## src/rtl/interleaver_ping_pong_controller.sv

```systemverilog
// Ping-pong buffer arbiter for a block interleaver: hands buffers to the writer,
// then presents full buffers to the read side in fill order and counts read bits.
module interleaver_ping_pong_controller #(
    parameter int unsigned ROW_NUMBER = 10,
    parameter int unsigned COL_NUMBER = 7
) (
    input  logic        CLK,
    input  logic        RESET,
    input  logic        WRITE_REQ,
    output logic        WRITE_GRANT,
    output logic        WRITE_BUFF_SEL,
    input  logic        WRITE_DONE,
    output logic        READ_START,
    output logic        PING_PONG_FLAG,
    input  logic        READ_ACK,
    input  logic        FIFO_WRITE,
    output logic [3:0]  BUFF_STATUS,
    output logic [15:0] FRAME_COUNT,
    output logic        PROTOCOL_ERR
);
    localparam int unsigned N  = ROW_NUMBER * COL_NUMBER;
    localparam int unsigned CW = $clog2(N + 1);
    localparam logic [CW-1:0] LAST_BIT = CW'(N - 1);

    typedef enum logic [1:0] {FREE = 2'b00, WRITING = 2'b01, FULL = 2'b10, READING = 2'b11} buf_state_e;
    typedef enum logic {W_IDLE, W_GRANTED} wr_state_e;
    typedef enum logic [1:0] {R_IDLE, R_START, R_BUSY} rd_state_e;

    wr_state_e            wr_state_q, wr_state_d;
    rd_state_e            rd_state_q, rd_state_d;
    buf_state_e [1:0]     buf_q, buf_d;
    logic [1:0]           q_data_q, q_data_d;
    logic [1:0]           q_cnt_q, q_cnt_d;
    logic                 next_wr_q, next_wr_d;
    logic [CW-1:0]        bit_cnt_q, bit_cnt_d;
    logic                 grant_q, grant_d;
    logic                 sel_q, sel_d;
    logic                 rs_q, rs_d;
    logic                 flag_q, flag_d;
    logic [15:0]          fc_q, fc_d;
    logic                 err_q, err_d;
    logic                 cand, cand_ok, push, pop;

    always_comb begin
        wr_state_d = wr_state_q;
        rd_state_d = rd_state_q;
        buf_d      = buf_q;
        q_data_d   = q_data_q;
        q_cnt_d    = q_cnt_q;
        next_wr_d  = next_wr_q;
        bit_cnt_d  = bit_cnt_q;
        grant_d    = 1'b0;
        sel_d      = sel_q;
        rs_d       = rs_q;
        flag_d     = flag_q;
        fc_d       = fc_q;
        err_d      = err_q;
        push       = 1'b0;
        pop        = 1'b0;
        cand       = next_wr_q;
        cand_ok    = 1'b0;

        // Prefer the alternating pointer, fall back to whichever buffer is free
        if (buf_q[next_wr_q] == FREE) begin
            cand    = next_wr_q;
            cand_ok = 1'b1;
        end else if (buf_q[~next_wr_q] == FREE) begin
            cand    = ~next_wr_q;
            cand_ok = 1'b1;
        end

        case (wr_state_q)
            W_IDLE: begin
                if (WRITE_DONE) err_d = 1'b1;
                if (WRITE_REQ && cand_ok) begin
                    wr_state_d  = W_GRANTED;
                    grant_d     = 1'b1;
                    sel_d       = cand;
                    buf_d[cand] = WRITING;
                    next_wr_d   = ~cand;
                end
            end
            W_GRANTED: begin
                if (WRITE_DONE) begin
                    buf_d[sel_q] = FULL;
                    push         = 1'b1;
                    wr_state_d   = W_IDLE;
                end
            end
            default: wr_state_d = W_IDLE;
        endcase

        case (rd_state_q)
            R_IDLE: begin
                if (q_cnt_q != 2'd0 && buf_q[q_data_q[0]] == FULL) begin
                    rd_state_d = R_START;
                    rs_d       = 1'b1;
                    flag_d     = q_data_q[0];
                end
            end
            R_START: begin
                if (READ_ACK) begin
                    pop           = 1'b1;
                    buf_d[flag_q] = READING;
                    bit_cnt_d     = '0;
                    rd_state_d    = R_BUSY;
                    rs_d          = 1'b0;
                end
            end
            R_BUSY: begin
                if (FIFO_WRITE) begin
                    bit_cnt_d = bit_cnt_q + 1'b1;
                    if (bit_cnt_q == LAST_BIT) begin
                        buf_d[flag_q] = FREE;
                        fc_d          = fc_q + 16'd1;
                        rd_state_d    = R_IDLE;
                    end
                end
            end
            default: rd_state_d = R_IDLE;
        endcase

        if (READ_ACK && rd_state_q != R_START) err_d = 1'b1;
        if (FIFO_WRITE && rd_state_q != R_BUSY) err_d = 1'b1;

        // Pop before push so a same-cycle pop/push keeps fill order
        if (pop) begin
            q_data_d[0] = q_data_q[1];
            q_cnt_d     = q_cnt_d - 2'd1;
        end
        if (push) begin
            q_data_d[q_cnt_d[0]] = sel_q;
            q_cnt_d              = q_cnt_d + 2'd1;
        end
    end

    always_ff @(posedge CLK or negedge RESET) begin
        if (!RESET) begin
            wr_state_q <= W_IDLE;
            rd_state_q <= R_IDLE;
            buf_q      <= {FREE, FREE};
            q_data_q   <= 2'b00;
            q_cnt_q    <= 2'd0;
            next_wr_q  <= 1'b0;
            bit_cnt_q  <= '0;
            grant_q    <= 1'b0;
            sel_q      <= 1'b0;
            rs_q       <= 1'b0;
            flag_q     <= 1'b0;
            fc_q       <= 16'd0;
            err_q      <= 1'b0;
        end else begin
            wr_state_q <= wr_state_d;
            rd_state_q <= rd_state_d;
            buf_q      <= buf_d;
            q_data_q   <= q_data_d;
            q_cnt_q    <= q_cnt_d;
            next_wr_q  <= next_wr_d;
            bit_cnt_q  <= bit_cnt_d;
            grant_q    <= grant_d;
            sel_q      <= sel_d;
            rs_q       <= rs_d;
            flag_q     <= flag_d;
            fc_q       <= fc_d;
            err_q      <= err_d;
        end
    end

    assign WRITE_GRANT    = grant_q;
    assign WRITE_BUFF_SEL = sel_q;
    assign READ_START     = rs_q;
    assign PING_PONG_FLAG = flag_q;
    assign BUFF_STATUS    = {buf_q[1], buf_q[0]};
    assign FRAME_COUNT    = fc_q;
    assign PROTOCOL_ERR   = err_q;

endmodule

```

## config.mk

```make
export PLATFORM = asap7
export DESIGN_NAME = interleaver_ping_pong_controller
export DESIGN_NICKNAME = d
export VERILOG_FILES = /design/src/rtl/interleaver_ping_pong_controller.sv
export SDC_FILE = /design/constraint.sdc
export NUM_CORES = 1
export LEC_CHECK = 0
export ABC_AREA = 1
export BUFFER_PORTS_ARGS = -buffer_cell BUFx4_ASAP7_75t_R
export CAP_MARGIN = 5
export CORE_ASPECT_RATIO = 0.6
export CORE_MARGIN = 1
export CORE_UTILIZATION = 30
export CORNER = WC
export DETAILED_ROUTE_END_ITERATION = 8
export PLACE_DENSITY = 0.5
export SLEW_MARGIN = 20
export SYNTH_ARGS = -nofsm -noshare
export SYNTH_HDL_FRONTEND = slang
export SYNTH_SLANG_ARGS = --single-unit
```

## constraint.sdc

```tcl
# times in ps, capacitances in fF
create_clock -name CLK -period 360 [get_ports CLK]
set_input_delay 36 -clock CLK [delete_from_list [all_inputs] [get_ports CLK]]
set_output_delay 36 -clock CLK [all_outputs]
set_load 2 [all_outputs]
```

After elaboration in Yosys (flattened, before gate mapping)
Index checks and enable logic that the tools add are counted.

Register bits: 40. Latch bits: 0. Word-level logic and storage cells: 128. Input bits: 6. Output and inout port bits: 25. Bits in read-only memories: 0. Memories kept: 0. Memory bits (writable): 0.

Bitwise operators: 12. Multiply operators: 0. Shift operators: 0. Add/sub/neg operators: 4. Div/mod/pow operators: 0. Multiplexer cells: 53. Reductions and logical operators: 22. $lt $le $gt $ge: 11. Equal/unequal tests: 11.

Operators with widths (count): $mux W2 (15); $mux W1 (20); $mux W4 (5); $add A16 B1 Y16 const B (1); $pmux W4 S2 (2); $lt A1 B2 Y1 const B (7); $mux W7 (2); $pmux W7 S2 (1); $ne A2 B2 Y1 const B (5); $reduce_and A3 Y1 (3); $logic_and A1 B1 Y1 (8); $add A7 B1 Y7 const B (1); $eq A7 B7 Y1 const B (1); $demux W2 S1 (3); $logic_not A2 Y1 (3); $pmux W2 S3 (1); $reduce_and A2 Y1 (3); $reduce_bool A2 Y1 (3); $and A2 B2 Y2 (2); $and A4 B4 Y4 (1); $eq A2 B2 Y1 const B (2); $ge A1 B1 Y1 const B (4); $not A2 Y2 (2); $not A4 Y4 (1); other kinds (13) (17).

Longest topological paths before layout
Gate-level depths: netlist of run 1.

Depth after elaboration: 18. Gate-level depth with buffers: 9. Depth with buffers taken out: 9.

Worst setup path before layout of run 1
Ideal clock, no wire load.

Path kind: reg-to-reg. From: reg rd_state_q[1]. To: reg q_cnt_q[1]. Data required time: 325.7 ps. Period minus slack after synthesis: 379.1 ps. Arrival: 344.8 ps. Path buffers: 1. Setup time: 34.3 ps. Setup slack: -19.1 ps. Cell stages (with the launch flop): 7. Path through: DFFASRHQNx1 NAND2x2 NOR2x2 BUFx6f OA21x2 AO21x1 XOR2x2.

Longest elaborated chain between the ends: 5.

RTL lines: start, declared (RTL line 30) `rd_state_e rd_state_q, rd_state_d;`; start signal, assigned (RTL line 154) `rd_state_q <= rd_state_d;`; $eq A2 B1 Y1 * (RTL line 93) `case (rd_state_q)`; $mux W1 * (RTL line 93); $mux W2 * (RTL line 127) `if (pop) begin`; $add A2 B1 Y2 (RTL line 133) `q_cnt_d = q_cnt_d + 2'd1;`; $mux W2 * (RTL line 131) `if (push) begin`; via q_cnt_d[1] (RTL line 33) `logic [1:0] q_cnt_q, q_cnt_d;`; end signal, assigned (RTL line 157) `q_cnt_q <= q_cnt_d;`; end, declared (RTL line 33).

The timed path passes the listed nets; every way through them passes the cells marked *. A chain may end at the register's enable or synchronous reset.

Final worst setup path of run 1
From: reg rd_state_q[1]. To: reg q_data_q[1].

Longest elaborated chain between the ends: 8. Elaborated cells between the ends (all ways): 9. Those cells by class: order compare (2); eq/ne (1); mux (5); reduce/logical (1).

RTL lines: $eq A2 B1 Y1 * (RTL line 93); $mux W1 * (RTL line 93); $mux W2 * (RTL line 127); $lt A1 B2 Y1 (not written as such) / $ge A1 B1 Y1 (equally long branches) (RTL line 132) `q_data_d[q_cnt_d[0]] = sel_q;`; $logic_and A1 B1 Y1 (not written as such) (RTL line 132); $mux W1 (not written as such) (RTL line 132); $demux W1 S1 * (RTL line 132); $bwmux W2 * (RTL line 132); end signal, assigned (RTL line 156) `q_data_q <= q_data_d;`; end, declared (RTL line 32) `logic [1:0] q_data_q, q_data_d;`.

Mark *: on every way between the ends. The rest lies on a longest branch, timed or not.

==> metrics.md, run 1 <==
| Metric | Value |
|---|---|
| CTS Buffer Depth | `2` |
| Die Wd | `15.7 um` |
| Crit Path Max Fanout | `8` |
| Post-route ant nets | `0` |
| First-pass GRT wire length | `1040 um` |
| Maximum vdd ir drop | `2.10 mV` |
| Post-place setup slack | `-14.7 ps` |
| Share of post-route cells with drive strength above 1 | `0.416` |
| Synth-to-layout area growth | `37.5%` |
| Power per cell area | `7730 nW/um^2` |
| HP Class | `in -> reg` |
| Worst hold slack | `5.25 ps` |
| Diode count | `0` |
| Post-DP HPWL | `490 um` |
| Number of port buffers | `30` |
| Seq/Total Area, Yosys | `0.451` |
| Fmax | `2.73 GHz` |
| Final Max Tran Viols | `0` |
| Worst-Margin Slew | `142 ps` |
| Via count | `2405` |
| Hold path depth | `2` |
| CTS tree | `done` |
| Switching part of the total | `0.387` |
| Overall routing resource usage | `0.0528` |
| Final wirelength | `645 um` |
| Wire length per cell | `1.52 um` |
| Synth top area share | `0.451` |
| RSZ-0062 raised after global routing | `yes` |
| Most frequent cell after synthesis | `DFFASRHQNx1` |
| Clock transition at the registers of the reported paths | `39 ps` |
| Min-Delay Startpoint | `FIFO_WRITE` |
| Syn_area_per_cell | `0.145 um^2` |
| Outcome | `complete, but fails checks` |
| IO Pins | `31` |
| Final instance area | `46.2 um^2` |
| Synth Flop Type | `DFFASRHQNx1` |
| Skew-Pair Late Insertion Delay | `84 ps` |
| Core area | `110 um^2` |
| Switch Pwr | `0.138 mW` |
| Min Tclk post-route | `366 ps` |
| Vias in the first global route | `2161` |
| Max cap viols | `0` |
| Crit path launch | `rd_state_q[1]` |
| Final Hold Vio Count | `0` |
| Remaining Overflow, GRT | `0` |
| Top post-synthesis cells by area | `DFFASRHQNx1, NAND2x1, INVx1, XOR2x2, NOR2x1` |
| Nets@finish | `370` |
| Drt pass-1 iters | `2` |
| Crit start category | `flip-flop` |
| CP endpoint kind | `flip-flop` |
| Sequential power share | `0.378` |
| Leading area contributor after synthesis | `DFFASRHQNx1` |
| Failing checks | `setup timing` |
| GP Congestion | `0.550` |
| Die extent in y | `10.2 um` |
| Clock power share | `0.168` |
| Drt via density | `5.66` |
| Ys async rst share | `1.00` |
| Flops & latches, synth | `40` |
| Synth cell types | `36` |
| Worst rel slew slack | `0.558` |
| Synthesized area | `33.6 um^2` |
| Reg2Reg Depth | `6` |
| Placement Cell Area | `42.9 um^2` |
| Die Area | `160 um^2` |
| Num CTS Buffers | `5` |
| Clock Skews | `6.77 ps` |
| Root Buffer | `BUFx4` |
| Post-route DRC | `0` |
| Iter 0 DRT Violations | `27` |
| Synth top cells by count | `DFFASRHQNx1, INVx1, NAND2x1` |
| CTS H-tree depth | `2` |
| Gate Count Post-Synth | `231` |
| Ys Warns | `1` |
| Initial core utilization | `0.305` |
| FP Rows | `30` |
| FF-to-FF Start | `rd_state_q[1]` |
| Fin util | `0.419` |
| Slack of the critical path | `-6.14 ps` |
| Leakage | `566 nW` |
| Int Pwr | `0.218 mW` |
| CP required | `418 ps` |
| CP arrival | `424 ps` |
| Final Cycle Share | `1.02` |
| Logic pwr share | `0.454` |
| Crit path kind | `reg -> reg` |
| Pin count of the biggest net entering global routing | `38` |
| CTS sink count | `40` |
| Setup-failing EPs final | `7` |
[logic make-up (layout without fill, tap and decap cells)]
family | after synthesis | in the layout | share of synthesized area
simple gates | 83 | 83 | 0.263
other cells | 1 | 40 | 0.00130
xor+xnor | 13 | 13 | 0.0629
compound gates | 46 | 46 | 0.150
flops | 40 | 40 | 0.451
buf+inv | 48 | 143 | 0.0707
[through the flow]
step	power, mW	setup TNS, ps	cells
finish	0.357	-23.6	425
global route	0.372	-186	425
CTS	0.356	-58.1	416
detailed placement	0.290	-63.7	396
global placement	0.290	-40.1	396
floorplan	0.241	-54.7	270
[registers in the layout, summed over array words and instances, names as in the netlist]
signal,count
bit_cnt_q,7
WRITE_BUFF_SEL,1
PROTOCOL_ERR,1
FRAME_COUNT,16
q_data_q,2
READ_START,1
PING_PONG_FLAG,1
WRITE_GRANT,1
q_cnt_q,2
next_wr_q,1
rd_state_q,2
wr_state_q,1
BUFF_STATUS,4
[per-layer routing]
layer	vias to the layer above	track usage	wire length [um]
M7	-	0	0
M6	0	0	0
M5	0	0.0163	18
M4	23	0.0220	42
M3	87	0.0833	259
M2	1353	0.139	324
M1	942	-	-
[worst max-delay path: stages, from the launching register on]
cell and delay, ps:
DFFASRHQNx1 127, NAND2x2 37, NOR2x2 41, XNOR2x2 59, NAND2x1 21, NAND2x1 20, OA21x2 34
[area by class of cell]
class | count | area [um^2]
fillers | 616 | 64.0
multi-input cells | 142 | 16.6
flip-flops and latches | 40 | 15.2
repair buffers | 89 | 8.03
inverters | 46 | 2.19
well taps | 60 | 1.75
tie cells | 40 | 1.75
clock buffers | 5 | 0.510
clock inverters | 3 | 0.219
[cell usage in the layout, fill, tap and decap left out, types with 3 or more instances in the layout]
master,count
AND2x2,7
AND3x1,6
AO21x1,15
AOI21x1,6
BUFx2,41
BUFx3,11
BUFx4,35
BUFx6f,7
DFFASRHQNx1,40
INVx1,38
INVx2,5
INVx3,5
NAND2x1,22
NAND2x2,5
NOR2x1,16
NOR2x2,7
NOR3x1,3
OA21x2,6
OAI21x1,11
OR3x1,4
TIEHIx1,40
XOR2x2,10
[power groups by stage]
stage | clock, mW | sequential, mW | combinational [mW]
5_1_grt | 0.0649 | 0.137 | 0.171
2_1_floorplan | 0 | 0.140 | 0.100
6_report | 0.0600 | 0.135 | 0.162
4_1_cts | 0.0615 | 0.135 | 0.159
3_3_place_gp | 0 | 0.138 | 0.152
3_5_place_dp | 0 | 0.138 | 0.152
[worst paths after layout]
path,to,slack (ps)
worst max-delay path,q_data_q[1],-6
worst min-delay path,PROTOCOL_ERR,5
worst max register to register,q_data_q[1],-6
worst min register to register,READ_START,82
max in group asynchronous,bit_cnt_q[4],244
min in group asynchronous,FRAME_COUNT[6],20
[repair_timing]
action                     4_1_cts  5_1_grt
hold buffers                     8        0
setup endpoints to repair       16       21
hold endpoints to repair        43        0
setup buffers                    5        9
resized for setup               12       10
pin swaps                        8        8
No activity file was read; power rests on OpenSTA's default activity.
==> run 2, diff against run 1 <==
- PLACE_DENSITY: 0.5 -> 0.49
- clock period: 360 -> 370 ps (I/O delays scaled with it)
==> run 2 against run 1 <==
Final cell count down 3.1%. Via count down 5.5%. Worst hold slack worse by 5.7 ps. Register-to-register slack about the same. Clock skew down 0.94 ps. Highest routed layer unchanged. Clock power up 4.0%. Worst setup slack worse by 1.0 ps. Sequential power about the same. Critical path type unchanged. Core utilization down 1.3 points. First-iteration DRC count up 56%. Die area unchanged. The run ends with hold timing, setup timing unresolved. Design area down 3.0%.
==> metrics.md, run 2 (synthesis results as in run 1) <==
| Metric | Value |
|---|---|
| Synth-to-layout area growth | `33.3%` |
| Post-route ant nets | `0 (unchanged)` |
| Slack of the critical path | `-7.14 ps (-1.00 ps)` |
| Switch Pwr | `0.127 mW (-8.3%)` |
| Worst rel slew slack | `0.487 (-0.0703)` |
| CTS tree | `done` |
| Post-route DRC | `0 (unchanged)` |
| Pin count of the biggest net entering global routing | `41 (+7.9%)` |
| Vias in the first global route | `2039 (-5.6%)` |
| Post-DP HPWL | `483 um (-1.4%)` |
| CTS H-tree depth | `2 (unchanged)` |
| Sequential power share | `0.391 (+0.013)` |
| Wire length per cell | `1.51 um (-0.36%)` |
| Core area | `110 um^2 (unchanged)` |
| Nets@finish | `357 (-3.5%)` |
| Final Hold Vio Count | `1 (+1)` |
| Clock transition at the registers of the reported paths | `35 ps (-4 ps)` |
| Buf+Inv Stages, Crit Path | `1 (+1)` |
| CTS sink count | `40 (unchanged)` |
| Maximum vdd ir drop | `2.12 mV (+1.2%)` |
| Max FFs per register | `16 (unchanged)` |
| Final Cycle Share | `1.02 (+0.00225)` |
| Die Area | `160 um^2 (unchanged)` |
| Drt pass-1 iters | `2 (unchanged)` |
| Min Tclk post-route | `377 ps (+11.0 ps)` |
| Skew-Pair Late Insertion Delay | `81 ps (-2 ps)` |
| Final Max Tran Viols | `0 (unchanged)` |
| Crit-path leading delay family | `simple AND/OR/NAND/NOR gates` |
| First-pass GRT wire length | `1010 um (-2.8%)` |
| GP Congestion | `0.554 (+0.76%)` |
| RSZ-0062 raised after global routing | `yes` |
| CP Cell Sequence | `INVx1 > NOR2x1 > NAND2x2 > NOR3x2 > NAND3x2 > NOR2x1 > XOR2x2` |
| Num CTS Buffers | `5 (unchanged)` |
| HP Class | `in -> async` |
| Crit path kind | `reg -> reg` |
| Number of port buffers | `30 (unchanged)` |
| Worst hold slack | `-0.477 ps (-5.72 ps)` |
| Placement Cell Area | `41.9 um^2 (-2.2%)` |
| Setup-failing EPs final | `2 (-5)` |
| Leakage | `533 nW (-5.8%)` |
| Final instance area | `44.8 um^2 (-3.0%)` |
| Final setup TNS | `-13.2 ps (+10.4 ps)` |
| Remaining Overflow, GRT | `0 (unchanged)` |
| Slowest CP cell | `DFFASRHQNx1` |
| Logic pwr share | `0.428 (-0.026)` |
| Most frequent cells in the layout | `DFFASRHQNx1, TIEHIx1, INVx1, BUFx2, BUFx4` |
| Root Buffer | `BUFx4` |
| Iter 0 DRT Violations | `42 (+56%)` |
| Failing checks | `hold timing, setup timing` |
| Switching part of the total | `0.369 (-0.0184)` |
| Fmax | `2.65 GHz (-2.9%)` |
| Worst-Margin Slew | `164 ps (+22.5 ps)` |
| Die extent in y | `10.2 um (unchanged)` |
| Worst path max stage delay | `104 ps (-22 ps)` |
| Fillers | `570 (-7.5%)` |
| IO Pins | `31 (unchanged)` |
| Outcome | `complete, but fails checks` |
| CTS Buffer Depth | `2 (unchanged)` |
| Clock power share | `0.182 (+0.014)` |
| Die Wd | `15.7 um (unchanged)` |
| Via count | `2273 (-5.5%)` |
| Crit start category | `flip-flop` |
| Final wirelength | `623 um (-3.4%)` |
| Overall routing resource usage | `0.0511 (-0.00170)` |
| CP required | `422 ps (+4 ps)` |
| CP arrival | `429 ps (+5 ps)` |
| Diode count | `0 (unchanged)` |
| CP endpoint kind | `flip-flop` |
| FP Rows | `30 (unchanged)` |
| Int Pwr | `0.216 mW (-0.82%)` |
| Initial core utilization | `0.305 (unchanged)` |
| Most frequent CP cell | `NOR2x1` |
| Share of post-route cells with drive strength above 1 | `0.381 (-0.0358)` |
| Clock Skews | `5.83 ps (-0.940 ps)` |
| Fin util | `0.406 (-0.0126)` |
| Crit Path Max Fanout | `5 (-3)` |
| Drt via density | `5.52 (-2.5%)` |
| Max cap viols | `0 (unchanged)` |
| Power per cell area | `7670 nW/um^2 (-0.74%)` |
-- run 2: power groups by stage --
stage | sequential (mW) | combinational [mW] | clock, mW
2_1_floorplan | 0.136 | 0.0975 | 0
6_report | 0.134 | 0.147 | 0.0624
3_3_place_gp | 0.137 | 0.138 | 0
5_1_grt | 0.136 | 0.154 | 0.0677
4_1_cts | 0.134 | 0.144 | 0.0645
3_5_place_dp | 0.137 | 0.137 | 0
-- run 2: per-stage QoR --
stage | total power, mW | instances | setup WS (ps)
after floorplan | 0.234 | 270 | -5.88
after global routing | 0.358 | 412 | -18.4
after CTS | 0.343 | 403 | -7.72
final | 0.344 | 412 | -7.14
after global placement | 0.274 | 385 | -3.42
after detailed placement | 0.274 | 385 | -8.53
-- run 2: routing by layer --
layer	vias up	wire, um	track usage
M2	1265	315	0.135
M7	-	0	0
M3	70	246	0.0779
M1	917	-	-
M6	0	0	0
M4	21	44	0.0247
M5	0	16	0.0152
-- run 2: worst paths after layout --
path	slack, ps	from	endpoint	depth (start not counted)
min reg2reg	84	READ_START	READ_START	1
min	-0.5	RESET	WRITE_GRANT	2
max reg2reg	-7	bit_cnt_q[1]	FRAME_COUNT[13]	7
min in group CLK	8	FIFO_WRITE	PROTOCOL_ERR	2
max	-7	bit_cnt_q[1]	FRAME_COUNT[13]	7
max in group asynchronous	320	RESET	bit_cnt_q[0]	2
-- run 2: area by class of cell --
type / instances / area [um^2] / share of cell area
Multi-Input combinational cell: 142 / 16.3 / 0.363
Sequential cell: 40 / 15.2 / 0.339
Timing Repair Buffer: 76 / 6.87 / 0.153
Inverter: 46 / 2.16 / 0.0482
Tap cell: 60 / 1.75 / 0.0391
Tie cell: 40 / 1.75 / 0.0391
Clock buffer: 8 / 0.831 / 0.0186
-- run 2: repair_timing --
action	in CTS	in global routing
hold buffers	5	1
resized for setup	0	9
setup buffers	5	8
endpoints found under the hold margin	42	1
pin swaps	2	8
endpoints found under the setup margin	5	13
==> run 3, diff against run 2 <==
- ABC_AREA: 1 -> default
==> run 3 against run 2 <==
The run still ends with hold timing, setup timing unresolved. First-iteration DRC count up 21%. Combinational power shrank 10%. Flip-flop and latch count did not move. Largest power group unchanged. Worst setup slack got worse by 71 ps. Total power decreased by 6.1%. Synthesized cell count shrank 9.5%. Via count is 1.8% higher. Maximum frequency down 16%. Highest routed layer unchanged. Global-route usage increased by 0.34 points. Critical path depth shrank 2. Clock power rose by 3.7%. Critical endpoint is now FRAME_COUNT[9]. Clock skew rose by 0.92 ps.
==> metrics.md, run 3 <==
| Metric | Value |
|---|---|
| CP Cell Sequence | `OR3x1 > OR4x1 > OR5x2 > OR3x1 > XNOR2x2` |
| Buf+Inv Stages, Crit Path | `0 (-1)` |
| Initial core utilization | `0.311 (+0.00580)` |
| Ys async rst share | `1.00 (unchanged)` |
| Nets@finish | `342 (-4.2%)` |
| Outcome | `complete, but fails checks` |
| Wire length per cell | `1.63 um (+7.7%)` |
| Post-DP HPWL | `486 um (+0.62%)` |
| Worst-Margin Slew | `149 ps (-15.2 ps)` |
| Via count | `2315 (+1.8%)` |
| Most frequent cell after synthesis | `INVx1` |
| Synth top area share | `0.498 (+0.0469)` |
| Synth-to-layout area growth | `37.9%` |
| CTS tree | `done` |
| Synth cell types | `25 (-31%)` |
| Crit-path leading delay family | `simple AND/OR/NAND/NOR gates` |
| Max FFs per register | `16 (unchanged)` |
| Synth Flop Type | `DFFASRHQNx1` |
| Reg2Reg Depth | `5 (-2)` |
| Leading area contributor after synthesis | `DFFASRHQNx1` |
| Diode count | `0 (unchanged)` |
| Final Max Tran Viols | `0 (unchanged)` |
| Final Cycle Share | `1.21 (+0.192)` |
| RSZ-0062 raised after global routing | `yes` |
| Commonest non-fill, non-tap cell in the layout | `BUFx2` |
| Synth top cells by count | `INVx1, DFFASRHQNx1, OR3x1` |
| Worst rel slew slack | `0.535 (+0.0475)` |
| Min Tclk post-route | `448 ps (+71.2 ps)` |
| Vias in the first global route | `2013 (-1.3%)` |
| Flops & latches, synth | `40 (unchanged)` |
| Die Area | `147 um^2 (-7.9%)` |
| Iter 0 DRT Violations | `51 (+21%)` |
| Final wirelength | `640 um (+2.7%)` |
| Crit Path Max Fanout | `8 (+3)` |
| Power per cell area | `7690 nW/um^2 (+0.25%)` |
| HP Class | `in -> async` |
| CP endpoint kind | `flip-flop` |
| Slowest CP cell | `OR5x2` |
| Synthesized area | `30.4 um^2 (-9.4%)` |
| Top post-synthesis cells by area | `DFFASRHQNx1, XNOR2x2, INVx1, OR3x1, NAND2x1` |
| FP Rows | `28 (-6.7%)` |
| CTS sink count | `40 (unchanged)` |
| CTS H-tree depth | `2 (unchanged)` |
| CP arrival | `504 ps (+75 ps)` |
| Ys Warns | `1 (unchanged)` |
| Post-route ant nets | `0 (unchanged)` |
| Crit Reg-Reg Endpoint | `FRAME_COUNT[9]` |
| Crit start category | `flip-flop` |
| Worst path max stage delay | `107 ps (+3 ps)` |
| Sequential cell area | `15.2 um^2 (unchanged)` |
| Post-route DRC | `0 (unchanged)` |
| Die extent in y | `9.80 um (-3.9%)` |
| Failing checks | `hold timing, setup timing` |
| Worst hold slack | `-0.764 ps (-0.287 ps)` |
| R2R Setup Slk | `-78 ps (-71 ps)` |
| Number of port buffers | `30 (unchanged)` |
| Share of post-route cells with drive strength above 1 | `0.383 (+0.00211)` |
| Fillers | `508 (-11%)` |
| Slack of the critical path | `-78.3 ps (-71.2 ps)` |
| Remaining Overflow, GRT | `0 (unchanged)` |
| IO Pins | `31 (unchanged)` |
| Root Buffer | `BUFx4` |
| First-pass GRT wire length | `1000 um (-0.20%)` |
| Final setup TNS | `-657 ps (-643 ps)` |
| Drt via density | `5.89 (+6.8%)` |
| Most frequent cells in the layout | `BUFx2, DFFASRHQNx1, TIEHIx1, INVx1, BUFx4` |
| Fmax | `2.23 GHz (-16%)` |
| Clock Skews | `6.75 ps (+0.924 ps)` |
| Num CTS Buffers | `5 (unchanged)` |
| Footprint of the multi-input gates | `13.2 um^2 (-19%)` |
| FF-to-FF Start | `FRAME_COUNT[2]` |
| Skew-Pair Late Insertion Delay | `83 ps (+2 ps)` |
| GP Congestion | `0.533 (-3.9%)` |
| Tot Pwr | `0.323 mW (-6.1%)` |
| Gate Count Post-Synth | `209 (-9.5%)` |
| Final Hold Vio Count | `3 (+2)` |
| Syn_area_per_cell | `0.146 um^2 (+0.12%)` |
| Seq/Total Area, Yosys | `0.498 (+0.0469)` |
| Crit path kind | `reg -> reg` |
| Clock transition at the registers of the reported paths | `41 ps (+6 ps)` |
| Setup-failing EPs final | `13 (+11)` |
| Max cap viols | `0 (unchanged)` |
| CTS Buffer Depth | `2 (unchanged)` |
| Pin count of the biggest net entering global routing | `41 (unchanged)` |
| Most frequent CP cell | `OR3x1` |
| Maximum vdd ir drop | `2.18 mV (+2.6%)` |
| Drt pass-1 iters | `3 (+1)` |
| Die Wd | `15.0 um (-4.2%)` |
| Overall routing resource usage | `0.0545 (+0.00338)` |
| CP required | `426 ps (+3 ps)` |
| Core area | `98.0 um^2 (-11%)` |
| Leakage | `464 nW (-13%)` |
## run 3: cell types whose count changed in the layout (fill, tap and decap cells not counted), sizes merged, moves of 9 or more
cell,delta
XNOR2,+16
NAND2,-14
BUF,+9
NOR2,-16
OR3,+11
XOR2,-12
OR4,+9
## run 3: logic make-up after synthesis
group / share of synthesized area
AOI/OAI and AO/OA: 0.125
buffers and inverters: 0.0771
DFF: 0.498
and+or+nand+nor: 0.207
other: 0.00144
xor gates and xnor gates: 0.0910
## run 3: final cells by class
class / count / share of cell area
Clock buffer: 6 / 0.0163
Clock inverter: 2 / 0.00417
Inverter: 42 / 0.0445
Multi-Input combinational cell: 120 / 0.314
Sequential cell: 40 / 0.361
Tap cell: 56 / 0.0389
Tie cell: 40 / 0.0417
Timing Repair Buffer: 87 / 0.179
## run 3: where the power goes
group          switching [mW]  total (mW)  internal (mW)  leakage [nW]
combinational          0.0622       0.132         0.0697           349
sequential             0.0159       0.126          0.110           101
clock                  0.0363      0.0647         0.0284          14.4
total                   0.114       0.323          0.208           464
## run 3: stage by stage
step,instance area [um^2],worst slack (ps),util,instances
after floorplan,32.2,-89.8,-,248
after global placement,39.4,-85.5,0.402,369
after detailed placement,39.4,-87.8,0.402,369
after CTS,41.1,-82.0,0.419,385
after global routing,41.9,-89.0,0.428,393
final,41.9,-78.3,0.428,393
## run 3: worst reg2reg max path: stages, from the launching register on
cell and delay [ps]:
DFFASRHQNx1 99, OR3x1 53, OR4x1 62, OR5x2 107, OR3x1 55, XNOR2x2 45
## run 3: what timing repair did
item	in CTS	in global routing
gates resized for setup	10	9
setup buffers	6	9
setup endpoints to repair	22	24
hold buffers	2	0
pin swaps	8	10
gates cloned	0	0
hold endpoints to repair	41	0
## run 3: worst max path at each step
stage                               from  cells after the start               to
final                     FRAME_COUNT[2]                      5   FRAME_COUNT[9]
after global routing      FRAME_COUNT[2]                      5   FRAME_COUNT[9]
after CTS                 FRAME_COUNT[0]                      5   FRAME_COUNT[9]
after detailed placement  FRAME_COUNT[1]                      5   FRAME_COUNT[9]
after global placement    FRAME_COUNT[0]                      6   FRAME_COUNT[8]
after floorplan           FRAME_COUNT[0]                      6  FRAME_COUNT[12]
## run 3: routing by layer
layer / vias to the layer above / wire length [um] / GRT usage
M1: 896 / - / -
M2: 1261 / 334 / 0.159
M3: 135 / 236 / 0.0791
M4: 23 / 53 / 0.0203
M5: 0 / 15 / 0.0121
M6: 0 / 0 / 0
M7: - / 0 / 0
